`src/rtl/mem_access_unit.sv`:
```
// MEM-stage load/store unit: decodes byte/half/word loads and stores, issues one aligned bus request per access.
// Stalls the pipeline from accept through the ack (or timeout) cycle; result or bus error is presented in the DONE cycle.
module mem_access_unit #(
    parameter int ADDR_WIDTH = 32,
    parameter int TIMEOUT    = 16,
    parameter bit BIG_ENDIAN = 1'b0
) (
    input  logic                  clk,
    input  logic                  reset,
    input  logic                  valid,
    input  logic [31:0]           instruction,
    input  logic [ADDR_WIDTH-1:0] addr,
    input  logic [31:0]           store_data,
    output logic                  stall,
    output logic [31:0]           load_data,
    output logic                  load_valid,
    output logic                  exc_misaligned,
    output logic                  exc_bus,
    output logic                  mem_req,
    output logic                  mem_we,
    output logic [ADDR_WIDTH-1:0] mem_addr,
    output logic [3:0]            mem_be,
    output logic [31:0]           mem_wdata,
    input  logic [31:0]           mem_rdata,
    input  logic                  mem_ack
);

    localparam int CNT_W = $clog2(TIMEOUT);
    localparam logic [CNT_W-1:0] CNT_LAST = CNT_W'(TIMEOUT - 1);

    localparam logic [5:0] OP_LB  = 6'h20;
    localparam logic [5:0] OP_LH  = 6'h21;
    localparam logic [5:0] OP_LW  = 6'h23;
    localparam logic [5:0] OP_LBU = 6'h24;
    localparam logic [5:0] OP_LHU = 6'h25;
    localparam logic [5:0] OP_SB  = 6'h28;
    localparam logic [5:0] OP_SH  = 6'h29;
    localparam logic [5:0] OP_SW  = 6'h2B;

    typedef enum logic [1:0] {
        S_IDLE,
        S_WAIT,
        S_DONE
    } state_t;

    typedef enum logic [1:0] {
        SZ_B,
        SZ_H,
        SZ_W
    } size_t;

    state_t                  state_q, state_d;
    logic [CNT_W-1:0]        cnt_q, cnt_d;
    logic                    req_q, req_d;
    logic                    we_q, we_d;
    logic [ADDR_WIDTH-1:0]   addr_q, addr_d;
    logic [3:0]              be_q, be_d;
    logic [31:0]             wdata_q, wdata_d;
    logic                    store_q, store_d;
    logic                    uns_q, uns_d;
    size_t                   size_q, size_d;
    logic [1:0]              off_q, off_d;
    logic [31:0]             load_data_q, load_data_d;
    logic                    load_valid_q, load_valid_d;
    logic                    exc_bus_q, exc_bus_d;

    logic [5:0]  opcode;
    logic        dec_mem;
    logic        dec_store;
    logic        dec_uns;
    size_t       dec_size;
    logic        misaligned;
    logic        op_live;
    logic        accept;
    logic [3:0]  be_le;
    logic [3:0]  be_new;
    logic [31:0] wdata_new;

    logic [1:0]  rd_lane;
    logic        rd_hsel;
    logic [7:0]  rd_byte;
    logic [15:0] rd_half;
    logic [31:0] rd_ext;

    logic        unused_instr;

    assign opcode       = instruction[31:26];
    assign unused_instr = ^instruction[25:0];

    always_comb begin
        dec_mem   = 1'b1;
        dec_store = 1'b0;
        dec_uns   = 1'b0;
        dec_size  = SZ_W;
        case (opcode)
            OP_LB:   dec_size = SZ_B;
            OP_LH:   dec_size = SZ_H;
            OP_LW:   dec_size = SZ_W;
            OP_LBU: begin
                dec_size = SZ_B;
                dec_uns  = 1'b1;
            end
            OP_LHU: begin
                dec_size = SZ_H;
                dec_uns  = 1'b1;
            end
            OP_SB: begin
                dec_size  = SZ_B;
                dec_store = 1'b1;
            end
            OP_SH: begin
                dec_size  = SZ_H;
                dec_store = 1'b1;
            end
            OP_SW:   dec_store = 1'b1;
            default: dec_mem = 1'b0;
        endcase
    end

    assign misaligned = ((dec_size == SZ_H) && addr[0]) ||
                        ((dec_size == SZ_W) && (addr[1:0] != 2'b00));

    // Only an IDLE, out-of-reset cycle looks at the pipeline's valid.
    assign op_live        = !reset && valid && dec_mem && (state_q == S_IDLE);
    assign exc_misaligned = op_live && misaligned;
    assign accept         = op_live && !misaligned;

    always_comb begin
        be_le     = 4'b1111;
        wdata_new = store_data;
        case (dec_size)
            SZ_B: begin
                be_le     = 4'b0001 << addr[1:0];
                wdata_new = {4{store_data[7:0]}};
            end
            SZ_H: begin
                be_le     = addr[1] ? 4'b1100 : 4'b0011;
                wdata_new = {2{store_data[15:0]}};
            end
            default: begin
                be_le     = 4'b1111;
                wdata_new = store_data;
            end
        endcase
    end

    assign be_new = BIG_ENDIAN ? {be_le[0], be_le[1], be_le[2], be_le[3]} : be_le;

    // Big-endian places byte offset k on lane 3-k, i.e. the inverted offset.
    assign rd_lane = BIG_ENDIAN ? ~off_q : off_q;
    assign rd_hsel = BIG_ENDIAN ? ~off_q[1] : off_q[1];
    assign rd_byte = mem_rdata[{rd_lane, 3'b000} +: 8];
    assign rd_half = mem_rdata[{rd_hsel, 4'b0000} +: 16];

    always_comb begin
        rd_ext = mem_rdata;
        case (size_q)
            SZ_B:    rd_ext = uns_q ? {24'h000000, rd_byte} : {{24{rd_byte[7]}}, rd_byte};
            SZ_H:    rd_ext = uns_q ? {16'h0000, rd_half} : {{16{rd_half[15]}}, rd_half};
            default: rd_ext = mem_rdata;
        endcase
    end

    always_comb begin
        state_d      = state_q;
        cnt_d        = cnt_q;
        req_d        = req_q;
        we_d         = we_q;
        addr_d       = addr_q;
        be_d         = be_q;
        wdata_d      = wdata_q;
        store_d      = store_q;
        uns_d        = uns_q;
        size_d       = size_q;
        off_d        = off_q;
        load_data_d  = load_data_q;
        load_valid_d = 1'b0;
        exc_bus_d    = 1'b0;
        case (state_q)
            S_IDLE: begin
                if (accept) begin
                    state_d = S_WAIT;
                    cnt_d   = '0;
                    req_d   = 1'b1;
                    we_d    = dec_store;
                    addr_d  = {addr[ADDR_WIDTH-1:2], 2'b00};
                    be_d    = be_new;
                    wdata_d = wdata_new;
                    store_d = dec_store;
                    uns_d   = dec_uns;
                    size_d  = dec_size;
                    off_d   = addr[1:0];
                end
            end
            S_WAIT: begin
                cnt_d = cnt_q + 1'b1;
                // An ack on the last allowed cycle still completes normally.
                if (mem_ack) begin
                    state_d = S_DONE;
                    req_d   = 1'b0;
                    we_d    = 1'b0;
                    if (!store_q) begin
                        load_valid_d = 1'b1;
                        load_data_d  = rd_ext;
                    end
                end else if (cnt_q == CNT_LAST) begin
                    state_d   = S_DONE;
                    req_d     = 1'b0;
                    we_d      = 1'b0;
                    exc_bus_d = 1'b1;
                end
            end
            S_DONE: begin
                state_d = S_IDLE;
                cnt_d   = '0;
            end
            default: state_d = S_IDLE;
        endcase
    end

    always_ff @(posedge clk) begin
        if (reset) begin
            state_q      <= S_IDLE;
            cnt_q        <= '0;
            req_q        <= 1'b0;
            we_q         <= 1'b0;
            addr_q       <= '0;
            be_q         <= 4'b0000;
            wdata_q      <= 32'h0;
            store_q      <= 1'b0;
            uns_q        <= 1'b0;
            size_q       <= SZ_B;
            off_q        <= 2'b00;
            load_data_q  <= 32'h0;
            load_valid_q <= 1'b0;
            exc_bus_q    <= 1'b0;
        end else begin
            state_q      <= state_d;
            cnt_q        <= cnt_d;
            req_q        <= req_d;
            we_q         <= we_d;
            addr_q       <= addr_d;
            be_q         <= be_d;
            wdata_q      <= wdata_d;
            store_q      <= store_d;
            uns_q        <= uns_d;
            size_q       <= size_d;
            off_q        <= off_d;
            load_data_q  <= load_data_d;
            load_valid_q <= load_valid_d;
            exc_bus_q    <= exc_bus_d;
        end
    end

    assign stall      = accept || (!reset && (state_q == S_WAIT));
    assign mem_req    = req_q;
    assign mem_we     = we_q;
    assign mem_addr   = addr_q;
    assign mem_be     = be_q;
    assign mem_wdata  = wdata_q;
    assign load_data  = load_data_q;
    assign load_valid = load_valid_q;
    assign exc_bus    = exc_bus_q;

endmodule

```
`config.mk`:
```
export PLATFORM = ihp-sg13g2
export DESIGN_NAME = mem_access_unit
export DESIGN_NICKNAME = d
export VERILOG_FILES = /design/src/rtl/mem_access_unit.sv
export SDC_FILE = /design/constraint.sdc
export NUM_CORES = 1
export LEC_CHECK = 0
export BUFFER_PORTS_ARGS = -buffer_cell sg13g2_buf_4
export CORE_MARGIN = 20
export CORE_UTILIZATION = 52
export DETAILED_ROUTE_END_ITERATION = 10
export HOLD_SLACK_MARGIN = 0.03
export MAX_ROUTING_LAYER = Metal4
export PLACE_DENSITY = 0.87
export SYNTH_ARGS = -nofsm -noshare
export SYNTH_HDL_FRONTEND = slang
export SYNTH_SLANG_ARGS = --single-unit
```
`constraint.sdc`:
```
create_clock -name clk -period 4.2 [get_ports clk]
set_clock_uncertainty 0.2 [all_clocks]
set_input_delay 0.21 -clock clk [delete_from_list [all_inputs] [get_ports clk]]
set_output_delay 0.21 -clock clk [all_outputs]
set_load 0.02 [all_outputs]
```
==> out/qor.yml, run 1 <==
clk_pin_slew_worst_paths_ns: 0.02
avgSynthCellArea_um2: 17.5
cp_data_arrival_time_ns: 2.70
overflow: 0
die-area_mm2: 0.0339
holdWs_ns: 0.104
grt_antenna_before_repair: 0
gp_congestion: 0.761
crit_path_start_kind: "input pin"
status: "complete, but fails checks"
post-route-period-util_pct: 63.8
fmax_mhz: 373
hpwl_um: 20900
syn_area_mm2: 0.0108
finalSetupViolations: 0
n_antenna_cell: 0
ant_nets: 0
power_leakage_nw: 369
cp_max_fo: 8
slew_headroom_pct: 80.4
initial_core_util_pct: 53.8
avgViaCountPerCell: 6.39
synth_seq_cells: 114
fp.dieH_um: 184
ir_drop_mv: 3.32
timing.setup.tns_ns: 0
finalCriticalPeriod_ns: 2.68
syn_to_final_growth_pct: 64.7
crit_required_ns: 4.22
cts_buffers: 49
yosysSeqAreaShare_pct: 51.7
rsz0062_at_grt: "false"
finalHoldViolCount: 0
cts.sinks: 114
clockRootBuffer: "buf_8"
crit_type: "input pin to flop"
tightest_slew_ns: 0.492
end_kind: "flop"
clockBufferDepth: 3
io-pin-count: 238
wl_metal3_um: 15900
postCtsResizedCells: 0
violations: "max-fanout violations"
wirelength_um: 39700
drv_fanout: 1
grt_pass1_wl_um: 57300
drtPass1Iterations: 5
holdCritPathClass: "flop to flop"
dieWidth_um: 184
grtUsageTotal_pct: 21.5
via_count: 7171
fin_nets: 1243
drc: 0
nWellTaps: 0
metal4_length_um: 3840
ys.flop_type: "dfrbpq_1"
report.final.slew_viol_count: 0
power_density_mw_per_mm2: 187
clock_latency_ns: 0.36
cap_violations: 0
rows: 37
ys_warn_count: 1
drt_iter0_drc: 848
fp.coreArea_mm2: 0.0201
grt_pass1_vias: 7017
portBuffers: 209
drive_above_1_share_pct: 23.5
drt-metal2-wl_um: 19900
h-tree-depth: 5
synth_cell_types: 33
grt_max_degree: 17
syn-instance-count: 616
cts_tree: "done"
routedWlPerCell_um: 35.3
final timing paths:
check | start | endpoint | slack, ns | cells after the start
worst max-delay path | instruction[28] | mem_wdata[12] | 1.52 | 12
worst min-delay path | load_data[11] | load_data[11] | 0.10 | 2
worst max register to register | state_q[0] | mem_wdata[12] | 1.64 | 10
worst min register to register | load_data[11] | load_data[11] | 0.10 | 2
cell families (layout without fill, tap and decap cells):
kind of cell              count (synthesis)  in the layout  synth area share, %
xor gates and xnor gates                  1              1                0.134
DFF                                     114            114                 51.7
other                                     2            116                0.134
and+or+nand+nor                         237            237                 18.7
buffers and inverters                    82            475                 8.50
muxes                                    44             44                 7.58
AOI/OAI and AO/OA                       136            136                 13.2
area by class of cell:
cell class | count | area [um^2]
timing repair buffer | 382 | 5340
multi-input combinational | 418 | 4290
tie | 116 | 842
fill | 465 | 2280
inverter | 30 | 163
sequential | 114 | 5580
clock buffer | 49 | 1500
clock inverter | 14 | 76.2
repair_timing:
| action | in CTS | in global routing |
|---|---|---|
| hold buffers | 116 | 0 |
| endpoints found under the hold margin | 108 | 0 |
| setup buffers | 0 | 0 |
metal layers:
layer	global-route usage (%)	up-vias	part of all wire (%)
Metal5	-	-	0
Metal4	1.96	0	9.7
Metal3	21.2	546	40
Metal2	41.4	3534	50
Metal1	-	3091	-
synth_stat cells, drive strengths merged, types with 3 or more instances:
cell type / n / share of area (%)
nor2b: 6 / 0.54
a22oi: 25 / 2.5
nor2: 17 / 1.2
and3: 3 / 0.35
buf: 52 / 7.0
a221oi: 27 / 3.6
nand2b: 92 / 7.7
nand2: 92 / 6.2
nor3: 8 / 0.74
or4: 4 / 0.54
o21ai: 7 / 0.59
inv: 30 / 1.5
a21oi: 77 / 6.5
mux2: 43 / 7.2
dfrbpq: 114 / 52
nand3: 5 / 0.42
through the flow:
stage	total power, mW	cell area (um^2)	util, %	worst slack [ns]	std cells
after floorplan	1.56	11600	-	2.77	730
after global placement	1.63	14300	71.4	1.97	944
after detailed placement	1.63	14300	71.4	1.92	944
after CTS	3.27	17800	88.7	1.92	1123
after global routing	3.40	17800	88.7	1.44	1123
final	3.33	17800	88.7	1.52	1123
worst max-delay path: stages:
cell and delay [ns]:
dlygate4sd3_1 0.38, buf_4 0.11, nand2_1 0.10, nand3_1 0.16, a221oi_1 0.41, buf_1 0.26, buf_1 0.21, buf_1 0.21
buf_1 0.19, buf_1 0.20, nand2_1 0.12, a21oi_1 0.14
layout by cell type, fill, tap and decap left out, types with 3 or more instances in the layout:
cell | synthesis | routed
inv_1 | 30 | 44
or4_1 | 4 | 4
buf_8 | 15 | 33
and3_1 | 3 | 3
nor2_1 | 14 | 14
a221oi_1 | 27 | 27
o21ai_1 | 7 | 7
dfrbpq_1 | 114 | 114
buf_4 | 6 | 209
nor2_2 | 3 | 3
a22oi_1 | 25 | 25
nand3_1 | 5 | 5
nor3_1 | 7 | 7
a21oi_1 | 76 | 76
nand2b_1 | 92 | 92
nor2b_1 | 5 | 5
tiehi | 1 | 114
nand2_1 | 92 | 92
buf_16 | 2 | 16
dlygate4sd3_1 | 0 | 116
mux2_1 | 43 | 43
buf_1 | 22 | 57
state kept, by name, summed over array words and instances, names as in the netlist:
signal and cells:
mem_we 1, mem_wdata 32, load_data 32, cnt_q 4
exc_bus 1, mem_req 1, uns_q 1, mem_addr 30
mem_be 4, store_q 1, off_q 2, state_q 2
load_valid 1, size_q 2
report_power, final:
part | switching (mW) | internal [mW] | total [mW]
logic | 0.0926 | 0.129 | 0.222
clock network | 0.490 | 1.14 | 1.63
registers | 0.00247 | 1.48 | 1.48
Note: power is estimated with default switching activity, not from simulation.
==> run 2: changes to the inputs <==
--- a/config.mk
+++ b/config.mk
@@ -7,11 +7,11 @@
 export LEC_CHECK = 0
 export BUFFER_PORTS_ARGS = -buffer_cell sg13g2_buf_4
 export CORE_MARGIN = 20
-export CORE_UTILIZATION = 52
+export CORE_UTILIZATION = 46
 export DETAILED_ROUTE_END_ITERATION = 10
 export HOLD_SLACK_MARGIN = 0.03
 export MAX_ROUTING_LAYER = Metal4
-export PLACE_DENSITY = 0.87
+export PLACE_DENSITY = 0.82
 export SYNTH_ARGS = -nofsm -noshare
 export SYNTH_HDL_FRONTEND = slang
 export SYNTH_SLANG_ARGS = --single-unit
==> constraint.sdc (replaced) <==
create_clock -name clk -period 2.25 [get_ports clk]
set_clock_uncertainty 0.2 [all_clocks]
set_input_delay 0.1125 -clock clk [delete_from_list [all_inputs] [get_ports clk]]
set_output_delay 0.1125 -clock clk [all_outputs]
set_load 0.02 [all_outputs]
==> out/qor.yml, run 2 (synthesis gave the netlist of run 1 again) <==
drt-metal2-wl_um: 19700  # -1.1%
hpwl_um: 21300  # +2.1%
end_kind: "flop"
grt_pass1_vias: 6896  # -1.7%
fin_area_mm2: 0.0182  # +2.1%
slew_headroom_pct: 81.6  # +1.3 points
report.final.slew_viol_count: 0  # unchanged
routedWlPerCell_um: 32.9  # -6.8%
tightest_slew_ns: 0.460  # -0.0321 ns
ir_drop_mv: 8.73  # +160%
dieWidth_um: 193  # +4.9%
grt_pass1_wl_um: 55200  # -3.7%
power_leakage_nw: 483  # +31%
clk_pin_slew_worst_paths_ns: 0.02  # about the same
p_total_mw: 6.19  # +86%
fillers: 744  # +60%
via_count: 6848  # -4.5%
n_antenna_cell: 0  # unchanged
final_cells: 1148  # +2.2%
crit_path_top_delay_cell: "dlygate4sd3_1"
crit_path_start_kind: "input pin"
drtPass1Iterations: 5  # unchanged
h-tree-depth: 5  # unchanged
io-pin-count: 238  # unchanged
drc: 0  # unchanged
cts_buffers: 49  # unchanged
crit_type: "input pin to flop"
cp_data_arrival_time_ns: 2.21  # -0.49 ns
clockRootBuffer: "buf_8"
crit_required_ns: 2.29  # -1.93 ns
fp.coreArea_mm2: 0.0225  # +12%
power_density_mw_per_mm2: 341  # +82%
finalSetupViolations: 0  # unchanged
layout_commonest_cell: "buf_4"
wl_metal3_um: 15000  # -5.6%
grt_max_degree: 17  # unchanged
pre_cts_ws_ns: 0.510  # -1.41 ns
cp_max_fo: 8  # unchanged
cts_tree: "done"
die-area_mm2: 0.0373  # +10%
avgViaCountPerCell: 5.97  # -6.6%
clockBufferDepth: 3  # unchanged
status: "complete, but fails checks"
cap_violations: 0  # unchanged
fmax_mhz: 462
finalCriticalPeriod_ns: 2.16
gp_congestion: 0.727  # -4.4%
fp.dieH_um: 193  # +4.9%
finalHoldViolCount: 0  # unchanged
drive_above_1_share_pct: 23.3  # -0.16 points
placed_area_mm2: 0.0143  # +0.15%
post-route-period-util_pct: 96.2
portBuffers: 209  # unchanged
timing.setup.tns_ns: 0  # unchanged
wirelength_um: 37800  # -4.7%
nWellTaps: 0  # unchanged
drt_iter0_drc: 715  # -16%
grtUsageTotal_pct: 18.7  # -2.8 points
overflow: 0  # unchanged
initial_core_util_pct: 48.0  # -5.8 points
crit_chain: "dlygate4sd3_1, buf_4, nor2b_2, nand4_1, a221oi_1, buf_2, buf_1, buf_1, buf_2, nand2b_1, a21oi_1, dlygate4sd3_1"
fin_ws_ns: 0.0861  # -1.43 ns
clock_latency_ns: 0.36  # about the same
metal4_length_um: 3100  # -19%
cts.sinks: 114  # unchanged
mostFrequentLayoutCells: "buf_4 (209), dlygate4sd3_1 (136), dfrbpq_1 (114), tiehi (114)"
violations: "max-fanout violations"
holdCritPathClass: "flop to flop"
rows: 39  # +5.4%
placed_cells: 947  # +0.32%
drv_fanout: 1  # unchanged
fin_nets: 1268  # +2.0%
syn_to_final_growth_pct: 68.2
grt_antenna_before_repair: 0  # unchanged
cpPeakStageDelay_ns: 0.39  # -0.02 ns
ant_nets: 0  # unchanged
-- run 2: timing repair --
item,in CTS,in global routing
setup buffers,0,2
hold endpoints to repair,110,0
hold buffers,137,0
endpoints found under the setup margin,0,9
resized for setup,0,3
-- run 2: final cells by class --
type	instances	area, um^2	share of cell area (%)
timing repair buffer	407	5710	31.4
clock buffer	49	1500	8.28
tie	116	842	4.63
sequential	114	5580	30.7
inverter	30	163	0.899
multi-input combinational	418	4290	23.6
clock inverter	14	76.2	0.419
-- run 2: critical path: cells and delay by family --
| kind | cells | cell delay (ns) |
|---|---|---|
| buffers and inverters | 7 | 1.50 |
| and+or+nand+nor | 3 | 0.39 |
| AOI/OAI and AO/OA | 2 | 0.20 |
-- run 2: routing by layer --
layer | global-route usage (%) | part of all wire (%) | vias up
Metal5 | - | 0 | -
Metal4 | 1.57 | 8.2 | 0
Metal3 | 18.4 | 40 | 382
Metal2 | 36.2 | 52 | 3323
Metal1 | - | - | 3143
-- run 2: worst paths after layout --
check / to / slack (ns) / from / depth (start not counted)
worst max register to register: mem_addr[13] / 0.12 / state_q[0] / 10
worst min-delay path: load_data[16] / 0.10 / load_data[16] / 2
worst max-delay path: mem_addr[13] / 0.09 / instruction[31] / 12
worst min register to register: load_data[16] / 0.10 / load_data[16] / 2
-- run 2: where the power goes --
part	switching (mW)	internal [mW]
sequential	0.00432	2.76
clock	0.883	2.12
combinational	0.169	0.256
-- run 2: per-stage QoR --
step                      hold WS, ns  utilization (%)
after global routing           0.0858             80.7
final                           0.104             80.7
after CTS                      0.0653             80.7
after floorplan               -0.0261                -
after detailed placement       0.0614             63.7
after global placement         0.0622             63.7
==> run 3: changes to the inputs <==
--- a/config.mk
+++ b/config.mk
@@ -7,11 +7,12 @@
 export LEC_CHECK = 0
 export BUFFER_PORTS_ARGS = -buffer_cell sg13g2_buf_4
 export CORE_MARGIN = 20
-export CORE_UTILIZATION = 46
+export CORE_UTILIZATION = 47
+export CTS_BUF_LIST = sg13g2_buf_8
 export DETAILED_ROUTE_END_ITERATION = 10
 export HOLD_SLACK_MARGIN = 0.03
 export MAX_ROUTING_LAYER = Metal4
-export PLACE_DENSITY = 0.82
+export PLACE_DENSITY = 0.83
 export SYNTH_ARGS = -nofsm -noshare
 export SYNTH_HDL_FRONTEND = slang
 export SYNTH_SLANG_ARGS = --single-unit
==> out/qor.yml, run 3 (synthesis gave the netlist of run 1 again) <==
n_antenna_cell: 0  # unchanged
cts_buffers: 49  # unchanged
crit_path_top_delay_cell: "nor3_1"
post-route-period-util_pct: 94.2  # -2.0 points
portBuffers: 209  # unchanged
h-tree-depth: 5  # unchanged
fin_ws_ns: 0.130  # +0.0443 ns
final-seq-area_mm2: 0.00558  # unchanged
grt_antenna_before_repair: 0  # unchanged
fin_nets: 1249  # -1.5%
clock_latency_ns: 0.30  # -0.06 ns
pre_cts_ws_ns: 0.479  # -0.0304 ns
overflow: 0  # unchanged
via_count: 6613  # -3.4%
grtUsageTotal_pct: 17.6  # -1.1 points
crit_path_start_kind: "input pin"
placed_cells: 949  # +0.21%
holdWs_ns: 0.104  # +0.0000500 ns
fin_area_mm2: 0.0175  # -3.6%
mostFrequentLayoutCells: "buf_4 (209), dlygate4sd3_1 (117), dfrbpq_1 (114), tiehi (114)"
clk_pin_slew_worst_paths_ns: 0.02  # about the same
power_density_mw_per_mm2: 319  # -6.5%
cpPeakStageDelay_ns: 0.41  # +0.02 ns
hpwl_um: 21200  # -0.80%
drtPass1Iterations: 5  # unchanged
avgViaCountPerCell: 5.86  # -1.8%
cap_violations: 0  # unchanged
p_total_mw: 5.58  # -9.9%
crit_required_ns: 2.23  # -0.06 ns
finalSetupViolations: 0  # unchanged
fillers: 758  # +1.9%
fp.dieH_um: 192  # -0.85%
fmax_mhz: 472  # +2.1%
ant_nets: 0  # unchanged
initial_core_util_pct: 48.5  # +0.46 points
finalHoldViolCount: 0  # unchanged
grt_max_degree: 17  # unchanged
wirelength_um: 35400  # -6.4%
slew_headroom_pct: 79.7  # -1.9 points
cts.sinks: 114  # unchanged
holdCritPathClass: "flop to flop"
io-pin-count: 238  # unchanged
placed_area_mm2: 0.0144  # +0.13%
cts_tree: "done"
postCtsResizedCells: 0  # unchanged
grt_pass1_wl_um: 51500  # -6.7%
routedWlPerCell_um: 31.3  # -4.9%
end_kind: "flop"
drive_above_1_share_pct: 23.6  # +0.22 points
multi_input_area_mm2: 0.00429  # unchanged
rsz0062_at_grt: "false"
status: "complete, but fails checks"
drt_iter0_drc: 607  # -15%
utilization_pct: 78.5  # -2.2 points
timing.setup.tns_ns: 0  # unchanged
finalCriticalPeriod_ns: 2.12  # -0.0443 ns
fp.coreArea_mm2: 0.0223  # -0.94%
violations: "max-fanout violations"
crit_chain: "dlygate4sd3_1, buf_4, and2_1, nor3_1, buf_2, mux2_1, dlygate4sd3_1, nand2_1, a21oi_1"
clockRootBuffer: "buf_8"
cp_top_family: "buffers and inverters"
syn_to_final_growth_pct: 62.0
drv_fanout: 1  # unchanged
crit_type: "input pin to flop"
ir_drop_mv: 14.3  # +64%
clockBufferDepth: 3  # unchanged
cp_max_fo: 7  # -1
report.final.slew_viol_count: 0  # unchanged
layout_commonest_cell: "buf_4"
tightest_slew_ns: 0.508  # +0.0475 ns
die-area_mm2: 0.0367  # -1.7%
final_cells: 1129  # -1.7%
dieWidth_um: 192  # -0.85%
grt_pass1_vias: 6642  # -3.7%
power_leakage_nw: 495  # +2.5%
drc: 0  # unchanged
cp_common_cell: "dlygate4sd3_1"
timing.critical_path.buf_inv: 4  # -3
gp_congestion: 0.735  # +1.0%
rows: 39  # unchanged
nWellTaps: 0  # unchanged
cp_data_arrival_time_ns: 2.10  # -0.11 ns
## run 3: tightest hold or removal path, cell delays in order, from the launching register on
cell and delay [ns]:
dfrbpq_1 0.17, nand2b_1 0.04, a21oi_1 0.05
## run 3: area by class of cell
| cell class | count | share of cell area, % |
|---|---|---|
| Sequential cell | 114 | 31.9 |
| Timing Repair Buffer | 388 | 30.8 |
| Clock inverter | 14 | 0.435 |
| Tie cell | 116 | 4.81 |
| Inverter | 30 | 0.933 |
| Clock buffer | 49 | 6.60 |
| Multi-Input combinational cell | 418 | 24.5 |
## run 3: path summary, 6_finish.rpt
path	startpoint	end	slack, ns	cells after the start
min reg2reg	mem_addr[7]	mem_addr[7]	0.10	2
max	instruction[28]	mem_wdata[31]	0.13	9
min	mem_addr[7]	mem_addr[7]	0.10	2
max reg2reg	state_q[0]	mem_addr[5]	0.21	8
## run 3: report_power, final
group | internal (mW) | switching [mW]
clock | 1.61 | 0.798
combinational | 0.246 | 0.164
sequential | 2.76 | 0.00411
total | 4.61 | 0.966
## run 3: metal layers
layer | routed length [um] | GRT usage, %
Metal4 | 2000 | 0.787
Metal5 | 0 | -
Metal2 | 18800 | 34.0
Metal3 | 14500 | 18.0
## run 3: timing repair
action,4_1_cts,5_1_grt
endpoints found under the hold margin,110,0
setup buffers,0,0
hold buffers,117,0
